--- src/rtl/instr_fetch_unit.sv ---
// instr_fetch_unit
// ----------------
// Front-end fetch stage of the RISC-V core. It holds the program counter,
// issues one instruction-memory read at a time, captures the returned word
// into an instruction register and presents it, with its decoded fields,
// under a valid/ready handshake. A redirect from execute loads a new PC and
// flushes whatever fetch is in flight.
//
// Parameters:
//   RESET_PC   PC loaded on reset (word aligned)
//   NOP_INSTR  instruction register reset value (addi x0,x0,0)
//
// Ports:
//   clk, reset                 core clock, synchronous active-high reset
//   imem_req/imem_addr         read request and word-aligned fetch address
//   imem_ready                 memory accepts the request this cycle
//   imem_rvalid/imem_rdata     returned instruction word
//   redirect_valid/redirect_pc branch/jump target from execute
//   out_valid/out_ready        handshake for the held instruction
//   out_pc/out_instr           PC and word of the held instruction
//   Op,Funct3,Funct7,Rd,Rs1,Rs2 decoded slices of out_instr
//   out_illegal                held word is not a 32-bit encoding
module instr_fetch_unit #(
    parameter logic [31:0] RESET_PC  = 32'h0000_0000,
    parameter logic [31:0] NOP_INSTR = 32'h0000_0013
) (
    input  logic        clk,
    input  logic        reset,
    output logic        imem_req,
    output logic [31:0] imem_addr,
    input  logic        imem_ready,
    input  logic        imem_rvalid,
    input  logic [31:0] imem_rdata,
    input  logic        redirect_valid,
    input  logic [31:0] redirect_pc,
    output logic        out_valid,
    input  logic        out_ready,
    output logic [31:0] out_pc,
    output logic [31:0] out_instr,
    output logic [6:0]  Op,
    output logic [2:0]  Funct3,
    output logic [6:0]  Funct7,
    output logic [4:0]  Rd,
    output logic [4:0]  Rs1,
    output logic [4:0]  Rs2,
    output logic        out_illegal
);

    // S_REQ: ready to issue, S_WAIT: waiting for a wanted response,
    // S_DRAIN: waiting for a response that a redirect has made stale.
    typedef enum logic [1:0] {
        S_REQ,
        S_WAIT,
        S_DRAIN
    } state_t;

    state_t      state_q, state_d;
    logic [31:0] pc_q, pc_d;
    logic [31:0] out_pc_q, out_pc_d;
    logic [31:0] out_instr_q, out_instr_d;
    logic        out_valid_q, out_valid_d;
    logic        slot_free;
    logic        capture;

    // Request generation. A request is only issued when the instruction
    // register will be free to take its response, so a capture never has
    // to overwrite a live instruction. Reset suppresses the request so the
    // memory never sees one during the reset cycle.
    always_comb begin
        slot_free = !out_valid_q || out_ready;
        imem_req  = !reset && (state_q == S_REQ) && slot_free && !redirect_valid;
        imem_addr = pc_q;
        capture   = (state_q == S_WAIT) && imem_rvalid && !redirect_valid;
    end

    // Next-state logic. A redirect wins over everything else; when it hits
    // a fetch still in flight we have to drain that response, unless the
    // response arrives in the same cycle and can simply be dropped.
    always_comb begin
        state_d     = state_q;
        pc_d        = pc_q;
        out_pc_d    = out_pc_q;
        out_instr_d = out_instr_q;
        out_valid_d = out_valid_q;

        if (redirect_valid) begin
            pc_d        = redirect_pc & ~32'h3;
            out_valid_d = 1'b0;
            case (state_q)
                S_WAIT:  state_d = imem_rvalid ? S_REQ : S_DRAIN;
                S_DRAIN: state_d = imem_rvalid ? S_REQ : S_DRAIN;
                default: state_d = S_REQ;
            endcase
        end else begin
            if (out_valid_q && out_ready) begin
                out_valid_d = 1'b0;
            end
            case (state_q)
                S_REQ: begin
                    if (imem_req && imem_ready) begin
                        state_d = S_WAIT;
                    end
                end
                S_WAIT: begin
                    if (capture) begin
                        out_instr_d = imem_rdata;
                        out_pc_d    = pc_q;
                        out_valid_d = 1'b1;
                        pc_d        = pc_q + 32'd4;
                        state_d     = S_REQ;
                    end
                end
                S_DRAIN: begin
                    if (imem_rvalid) begin
                        state_d = S_REQ;
                    end
                end
                default: state_d = S_REQ;
            endcase
        end
    end

    // State registers with synchronous reset.
    always_ff @(posedge clk) begin
        if (reset) begin
            state_q     <= S_REQ;
            pc_q        <= RESET_PC;
            out_pc_q    <= RESET_PC;
            out_instr_q <= NOP_INSTR;
            out_valid_q <= 1'b0;
        end else begin
            state_q     <= state_d;
            pc_q        <= pc_d;
            out_pc_q    <= out_pc_d;
            out_instr_q <= out_instr_d;
            out_valid_q <= out_valid_d;
        end
    end

    // Decoded fields are plain slices of the held word, so they stay
    // stable for as long as the instruction register is held.
    always_comb begin
        out_valid   = out_valid_q;
        out_pc      = out_pc_q;
        out_instr   = out_instr_q;
        Op          = out_instr_q[6:0];
        Funct3      = out_instr_q[14:12];
        Funct7      = out_instr_q[31:25];
        Rd          = out_instr_q[11:7];
        Rs1         = out_instr_q[19:15];
        Rs2         = out_instr_q[24:20];
        out_illegal = out_valid_q && (out_instr_q[1:0] != 2'b11);
    end

endmodule
--- config.mk ---
export PLATFORM = asap7
export DESIGN_NAME = instr_fetch_unit
export DESIGN_NICKNAME = d
export VERILOG_FILES = /design/src/rtl/instr_fetch_unit.sv
export SDC_FILE = /design/constraint.sdc
export NUM_CORES = 1
export LEC_CHECK = 0
export CORE_MARGIN = 2
export CORE_UTILIZATION = 45
export CORNER = TC
export DETAILED_ROUTE_END_ITERATION = 10
export DONT_BUFFER_PORTS = 1
export PLACE_DENSITY = 0.65
export SETUP_SLACK_MARGIN = 50.0
export SLEW_MARGIN = 30
export SYNTH_ARGS = -nofsm -noshare
export SYNTH_HDL_FRONTEND = slang
export SYNTH_SLANG_ARGS = --single-unit
--- constraint.sdc ---
# times in ps, capacitances in fF
create_clock -name clk -period 723 [get_ports clk]
set_clock_uncertainty 20 [all_clocks]
set_input_delay 72.3 -clock clk [delete_from_list [all_inputs] [get_ports clk]]
set_output_delay 72.3 -clock clk [all_outputs]
set_load 0.5 [all_outputs]
==> results of run 1 <==
-- kinds of logic after synthesis --
logic type	synth area share (%)
buf+inv	14.3
xor+xnor	3.61
other cells	0.0637
flops	40.3
simple gates	21.4
compound gates	20.3
-- state kept, by name, summed over array words and instances (netlist names) --
register   cells
imem_addr     30
out_instr     32
out_pc        30
out_valid      1
state_q        2
-- metal layers --
metal	up-vias	GRT usage, %	wire length (microns)
M3	395	13.4	709
M7	-	0	0
M4	112	4.39	235
M2	2465	15.3	624
M6	0	0	0
M5	0	3.03	104
M1	1754	-	-
-- power groups by stage --
| stage | Combinational (mW) | Clock [mW] | Sequential [mW] |
|---|---|---|---|
| 3_3_place_gp | 0.0245 | 0 | 0.174 |
| 6_report | 0.0278 | 0.0896 | 0.167 |
| 4_1_cts | 0.0276 | 0.0913 | 0.167 |
| 2_1_floorplan | 0.0263 | 0 | 0.172 |
| 3_5_place_dp | 0.0254 | 0 | 0.174 |
| 5_1_grt | 0.0297 | 0.0959 | 0.167 |
-- placed cells by master, fill, tap and decap left out, types with 9 or more instances in the layout --
| cell type | instances |
|---|---|
| AND2x2 | 14 |
| AO21x1 | 14 |
| BUFx2 | 21 |
| BUFx4 | 9 |
| DFFHQNx1 | 95 |
| INVx1 | 102 |
| NAND2x1 | 39 |
| OA211x2 | 64 |
| OA21x2 | 14 |
| OR2x2 | 40 |
| OR3x1 | 19 |
| OR4x1 | 18 |
| XNOR2x2 | 10 |
-- worst max-delay path, cell delays in order (launching register included) --
cell and delay (ps):
DFFHQNx1 71, NAND2x1 47, OR3x1 107, BUFx6f 76, OR2x2 38, OA211x2 26
-- how the worst max path moves through the flow --
| stage | startpoint | endpoint | slack, ps | cells after the start |
|---|---|---|---|---|
| global placement | state_q[1] | out_instr[26] | 314 | 5 |
| detailed placement | state_q[1] | imem_addr[9] | 309 | 6 |
| finish | state_q[1] | out_instr[28] | 303 | 5 |
| global route | state_q[1] | out_instr[25] | 285 | 5 |
| floorplan | imem_addr[5] | imem_addr[31] | 418 | 5 |
| CTS | state_q[1] | imem_addr[9] | 303 | 6 |
-- what timing repair did --
item | 4_1_cts | 5_1_grt
hold endpoints to repair | 20 | 6
hold buffers | 14 | 6
gates resized for setup | 0 | 0
endpoints found under the setup margin | 0 | 0
-- cell type report --
| class | instances | area [sq um] | share of cell area (%) |
|---|---|---|---|
| multi-input cells | 296 | 31.1 | 44.5 |
| well taps | 90 | 2.62 | 3.75 |
| inverters | 103 | 4.52 | 6.47 |
| flip-flops and latches | 95 | 27.7 | 39.6 |
| tie cells | 4 | 0.175 | 0.250 |
| repair buffers | 23 | 2.10 | 3.00 |
| clock buffers | 13 | 1.52 | 2.17 |
| clock inverters | 2 | 0.146 | 0.209 |
-- per-stage QoR --
| step | hold slack (ps) | power [mW] | cells | setup WS [ps] | area, sq um |
|---|---|---|---|---|---|
| 2_1_floorplan | 45.8 | 0.198 | 569 | 418 | 68.8 |
| 3_3_place_gp | 47.9 | 0.198 | 589 | 314 | 66.3 |
| 3_5_place_dp | 48.4 | 0.199 | 591 | 309 | 66.8 |
| 4_1_cts | 0.392 | 0.286 | 620 | 303 | 69.5 |
| 5_1_grt | 0.235 | 0.293 | 626 | 285 | 69.9 |
| 6_report | 4.51 | 0.284 | 626 | 303 | 69.9 |
==> flow_summary.ini, run 1 <==
[power_and_ir_drop]
p_int_mw = 0.214
pwr-share-seq_pct = 58.7
switching_power_mw = 0.0703
switching_share_pct = 24.7
pwr_density_cell_nw_per_um2 = 4070
comb_power_share_pct = 9.8
clockPowerShare_pct = 31.5
ir_worst_vdd_uv = 1080
power_leakage_nw = 62.2

[floorplan]
fp.dieW_microns = 16.4
start_util_pct = 46.1
dieArea_sq_um = 268
coreArea_sq_um = 149
die-height_microns = 16.4
io_pins = 201
fp-row-count = 45

[yosys]
synth_warnings = 1
synthTopCellsByCount = INVx1, DFFHQNx1, BUFx2
async_flop_share_pct = 0
netlist.area_leader.share_pct = 40.3
synth_most_common_cell = INVx1
syn-cell-area_sq_um = 68.7
synth.area.top_cells = DFFHQNx1, OA211x2, BUFx2, INVx1, OR2x2
synth.distinct_cells = 30
synthCells = 566
synth_top_flop_cell = DFFHQNx1
ys_seq_area_share_pct = 40.3
avgSynthCellArea_sq_um = 0.121
ys_ff_latch = 95
yosys.area.top_type = DFFHQNx1

[placement]
portBuffers = 0
gp_congestion = 0.575
dpl.hpwl_microns = 1250

[hold_path]
hold_path_end = imem_addr[10]
hp-class = input pin to register
worstHoldPathCells = 3
min-delay-start = redirect_pc[10]

[cells_and_area]
syn_to_final_growth_pct = 1.74
n_antenna_cell = 0
drive_gt1_share_pct = 34.3
post-route-util_pct = 46.9
fill_cells = 769
nets = 602

[timing]
relSlewSlack_pct = 36.1
worst_pin_slew_ps = 205
drv_slew = 0
fin_setup_tns_ps = 0
setup_viol = 0
fin_crit_sh_pct = 58.1
max_freq_ghz = 2.38
fin_crit_ps = 420
rsz0062_at_grt = false
hold_viol = 0

[routing]
wl_per_cell_microns = 2.68
viasPerCell = 7.55
vias = 4726
drtAntennaViolNets = 0
routed_wl_microns = 1680
firstDrtPassIters = 4
drt_first_iter_violations = 95
drc = 0

[critical_path]
reg2reg_depth = 5
required_ps = 756
r2r_end = out_instr[28]
arrival_ps = 454
endpoint_kind = register
critPathLaunchType = register
worstSetupPathType = register to register
reg2reg_setup_slack_ps = 303
critPathMaxFanout = 75
crit-reg2reg-launch = state_q[1]

[global_route]
grt-ovfl-total = 0
grt_pass1_wl_microns = 2440
track_usage_pct = 7.33
grt_max_degree = 76
grt_pass1_vias = 4248

[clock_network]
clk_pin_slew_ps = 28
cts_made_buffers = 9
clock_latency_ps = 66
cts_setup_buffers = 0
cts_buffer_depth = 2
clock_sinks = 95
cts-htree-levels = 3
cts_tree = done
clockRootBuffer = BUFx4

[run]
drv_cap = 0

[status]
outcome = finished, final reports clean
Note: power is estimated with default switching activity, not from simulation.
==> run 2: changes to the inputs <==
Settings changed: ABC_AREA set to 1.
Clock period 723 ps to 420 ps, I/O delays scaled along.
==> flow_summary.ini, run 2 <==
[timing]
setup_viol = 0
fin_crit_ps = 352
worst_pin_slew_ps = 176
fin_crit_sh_pct = 83.9
max_freq_ghz = 2.84
drv_slew = 0
rsz0062_at_grt = false
hold_viol = 0
fin_setup_tns_ps = 0
relSlewSlack_pct = 45.1

[critical_path]
crit-reg2reg-launch = state_q[0]
endpoint_kind = register
critPathLaunchType = register
slowest_delay_ps = 67
critPathMaxFanout = 31
cp_top_family = buffers and inverters
reg2reg_setup_slack_ps = 68
required_ps = 464
reg2reg_depth = 7
worstSetupPathType = register to register
r2r_end = out_instr[2]
crit_chain = INVx1, AND3x1, AND2x4, INVx2, BUFx6f, OA21x2, BUFx2
cp_slowest_cell = DFFHQNx1
crit_buf_inv = 4
arrival_ps = 397

[global_route]
track_usage_pct = 8.02
grt_pass1_wl_microns = 2920
grt_max_degree = 71
grt-ovfl-total = 0
grt_pass1_vias = 5456

[run]
drv_cap = 0

[clock_network]
cts_tree = done
clock_sinks = 95
cts-htree-levels = 3
clk_pin_slew_ps = 27
cts_buffer_depth = 2
cts_made_buffers = 9
clockRootBuffer = BUFx4
clock_latency_ps = 67

[yosys]
avgSynthCellArea_sq_um = 0.117
syn-cell-area_sq_um = 77.2
netlist.area_leader.share_pct = 35.9
synth_top_flop_cell = DFFHQNx1
synth.distinct_cells = 31
synth_warnings = 1
yosys.area.top_type = DFFHQNx1
async_flop_share_pct = 0
synthCells = 660
synth_most_common_cell = OA21x2
ys_ff_latch = 95
synth.area.top_cells = DFFHQNx1, OA21x2, NAND2x1, INVx1, NOR2x1
synthTopCellsByCount = OA21x2, INVx1, DFFHQNx1
ys_seq_area_share_pct = 35.9

[placement]
portBuffers = 0
post_dp_cell_area_sq_um = 74.9
gp_congestion = 0.565
dpl.hpwl_microns = 1410
dpl.cell_count = 692

[routing]
wl_per_cell_microns = 2.28
viasPerCell = 6.76
vias = 5952
drtAntennaViolNets = 0
routed_wl_microns = 2010
drt_first_iter_violations = 68
drc = 0
firstDrtPassIters = 6

[status]
outcome = finished, final reports clean

[cells_and_area]
final_cell_mix = BUFx2, OA21x2, INVx1
post-route-cell-area_sq_um = 89.5
drive_gt1_share_pct = 45.4
syn_to_final_growth_pct = 16.0
instances_no_fill = 881
n_antenna_cell = 0
largest_reg_flops = 32
layout_commonest_cell = BUFx2
nets = 853

[power_and_ir_drop]
power.total_mw = 0.529
pwr_density_cell_nw_per_um2 = 5910
ir_worst_vdd_uv = 1610
power_leakage_nw = 83.4

[hold_path]
worstHoldPathCells = 5
min-delay-start = redirect_pc[2]
hp-class = input pin to register
hold_path_end = imem_addr[2]

[floorplan]
start_util_pct = 46.7
fp.dieW_microns = 17.1
coreArea_sq_um = 165
fp-row-count = 47
dieArea_sq_um = 292
io_pins = 201
die-height_microns = 17.1
-- run 2: repair_timing --
| action | 4_1_cts | 5_1_grt |
|---|---|---|
| resized for setup | 0 | 0 |
| hold buffers | 142 | 32 |
| setup buffers | 0 | 0 |
| hold endpoints to repair | 65 | 31 |
-- run 2: through the flow --
step / utilization [%] / setup WS [ps] / hold WS (ps)
2_1_floorplan: - / 141 / 28.7
3_3_place_gp: 45.4 / 91.1 / 23.4
3_5_place_dp: 45.4 / 87.1 / 23.6
4_1_cts: 52.8 / 67.7 / -28.5
5_1_grt: 54.2 / 52.4 / 3.38
6_report: 54.2 / 67.5 / 5.86
-- run 2: how the worst max path moves through the flow --
stage          slack, ps            end  cells past startpoint         start
5_1_grt               52  imem_addr[19]                      9    state_q[0]
2_1_floorplan        141  imem_addr[25]                      7  imem_addr[3]
4_1_cts               68  imem_addr[19]                      9    state_q[0]
3_5_place_dp          87   imem_addr[7]                      7    state_q[0]
3_3_place_gp          91   imem_addr[7]                      7    state_q[0]
6_report              68   out_instr[2]                      7    state_q[0]
-- run 2: metal layers --
| metal | vias to the layer above | routed length [microns] | track usage (%) |
|---|---|---|---|
| M1 | 2291 | - | - |
| M3 | 424 | 938 | 16.0 |
| M5 | 0 | 122 | 3.00 |
| M2 | 3100 | 698 | 16.2 |
| M7 | - | 0 | 0 |
| M4 | 137 | 253 | 3.87 |
| M6 | 0 | 0 | 0 |
-- run 2: layout make-up --
| cell class | count | area, sq um |
|---|---|---|
| Clock inverter | 1 | 0.0729 |
| Timing Repair Buffer | 180 | 13.4 |
| Multi-Input combinational cell | 379 | 38.5 |
| Sequential cell | 95 | 27.7 |
| Tap cell | 94 | 2.74 |
| Clock buffer | 14 | 1.87 |
| Inverter | 114 | 5.06 |
| Tie cell | 4 | 0.175 |
| Fill cell | 847 | 75.6 |
-- run 2: cell families after synthesis --
| family | synth area share [%] |
|---|---|
| DFF | 35.9 |
| and+or+nand+nor | 19.9 |
| xor gates and xnor gates | 1.27 |
| buffers and inverters | 14.1 |
| other | 0.0567 |
| AOI/OAI and AO/OA | 28.8 |
-- run 2: worst reg2reg max path, delay by kind of cell (launching register included) --
| family | cells | stage delay [ps] |
|---|---|---|
| buffers and inverters | 4 | 126 |
| AO/OA/AOI/OAI | 1 | 43 |
| AND/OR/NAND/NOR | 2 | 95 |
| flip-flops | 1 | 67 |
-- run 2: power by group --
part	internal [mW]	switching (mW)	leakage (nW)
combinational	0.0372	0.0372	59.9
clock	0.0842	0.0886	2.52
sequential	0.274	0.00760	21.0
total	0.395	0.133	83.4
==> run 3: changes to the inputs <==
Settings changed: ABC_AREA 1 to 0.
Clock period 420 ps to 330 ps, I/O delays scaled along.
==> flow_summary.ini, run 3 (synthesis gave the netlist of run 1 again) <==
[critical_path]
cp_slowest_cell = DFFHQNx1
critPathMaxFanout = 4
critPathLaunchType = register
slowest_delay_ps = 65
crit_path_frequent_cell = OR4x1
required_ps = 375
crit_buf_inv = 1
crit_chain = BUFx3, OR4x1, OR4x1, OR4x1, OA211x2, OA21x2
arrival_ps = 358
cp_top_family = simple AND/OR/NAND/NOR gates
endpoint_kind = register
worstSetupPathType = register to register

[routing]
routed_wl_microns = 1930
wl_per_cell_microns = 2.34
drtAntennaViolNets = 0
drt_first_iter_violations = 132
drc = 0
vias = 5837
firstDrtPassIters = 4
viasPerCell = 7.07

[clock_network]
clock_sinks = 95
cts_made_buffers = 9
cts-htree-levels = 3
clockRootBuffer = BUFx4
cts_tree = done
clk_pin_slew_ps = 29
clock_latency_ps = 67
cts_buffer_depth = 2

[timing]
setup_viol = 0
hold_viol = 0
rsz0062_at_grt = true
fin_crit_ps = 313
fin_setup_tns_ps = 0
worst_pin_slew_ps = 136
max_freq_ghz = 3.19
fin_crit_sh_pct = 94.9
relSlewSlack_pct = 57.5
drv_slew = 0

[placement]
gp_congestion = 0.582
portBuffers = 0
dpl.hpwl_microns = 1260

[floorplan]
dieArea_sq_um = 268
fp-row-count = 45
start_util_pct = 46.1
die-height_microns = 16.4
io_pins = 201
coreArea_sq_um = 149
fp.dieW_microns = 16.4

[cells_and_area]
nets = 802
n_antenna_cell = 0
layout_commonest_cell = BUFx2
drive_gt1_share_pct = 53.3
syn_to_final_growth_pct = 26.5
final_cell_mix = BUFx2, INVx1, DFFHQNx1
largest_reg_flops = 32

[global_route]
grt_max_degree = 59
grt_pass1_wl_microns = 2710
grt_pass1_vias = 5054
track_usage_pct = 7.99
grt-ovfl-total = 0

[hold_path]
hp-class = input pin to register

[power_and_ir_drop]
pwr_density_cell_nw_per_um2 = 8450
power.total_mw = 0.735
power_leakage_nw = 86.5
ir_worst_vdd_uv = 3100

[run]
drv_cap = 0

[status]
outcome = finished, final reports clean
run 3: cell count changes in the layout (fill, tap and decap cells not counted), sizes merged, moves of 18 or more:
cell	before	now
OA21	122	14
OA211	11	64
NOR2	56	8
BUF	194	237
OR2	0	40
NAND2	72	39
AOI21	33	7
OR4	0	18
run 3: what timing repair did:
item | in CTS | in global routing
gates cloned | 0 | 1
setup buffers | 23 | 10
resized for setup | 6 | 3
setup endpoints to repair | 50 | 67
hold endpoints to repair | 65 | 34
pin swaps | 23 | 15
hold buffers | 130 | 40
run 3: metal layers:
metal | GRT usage [%] | wire length (microns) | vias to the layer above
M7 | 0 | 0 | -
M6 | 0 | 0 | 0
M5 | 3.68 | 133 | 2
M4 | 3.36 | 230 | 134
M3 | 15.9 | 889 | 514
M2 | 16.1 | 675 | 3033
M1 | - | - | 2154
run 3: cell type report:
| cell class | count | area, sq um |
|---|---|---|
| fillers | 713 | 62.0 |
| multi-input cells | 296 | 31.5 |
| flip-flops and latches | 95 | 27.7 |
| repair buffers | 223 | 17.9 |
| inverters | 103 | 4.52 |
| well taps | 90 | 2.62 |
| clock buffers | 14 | 2.41 |
| tie cells | 4 | 0.175 |
| clock inverters | 1 | 0.102 |
run 3: path summary, 6_finish.rpt:
| kind | start | slack [ps] | depth (start not counted) | endpoint |
|---|---|---|---|---|
| max | imem_addr[18] | 17 | 6 | imem_addr[28] |
| min | redirect_valid | 4 | 4 | imem_addr[21] |
| max reg2reg | imem_addr[18] | 17 | 6 | imem_addr[28] |
| min reg2reg | imem_addr[31] | 47 | 2 | imem_addr[31] |
run 3: worst min-delay path: cells and delay by family:
kind,cells,cell delay (ps)
AO/OA/AOI/OAI,1,22
buffers and inverters,2,34
AND/OR/NAND/NOR,1,17
run 3: stage by stage:
stage	hold slack (ps)	cells	area, sq um	util [%]	setup WS [ps]
after CTS	-43.3	775	82.7	55.5	26.4
after global placement	13.6	607	68.4	45.9	18.9
final	3.73	826	86.9	58.4	16.9
after floorplan	20.0	569	68.9	-	27.4
after global routing	0.127	826	86.9	58.4	14.9
after detailed placement	14.1	607	68.4	45.9	18.8
run 3: power breakdown:
| part | internal (mW) | leakage (nW) | switching, mW |
|---|---|---|---|
| clock network | 0.149 | 3.56 | 0.117 |
| logic | 0.0594 | 61.8 | 0.0474 |
| registers | 0.353 | 21.1 | 0.00844 |
| total | 0.562 | 86.5 | 0.173 |
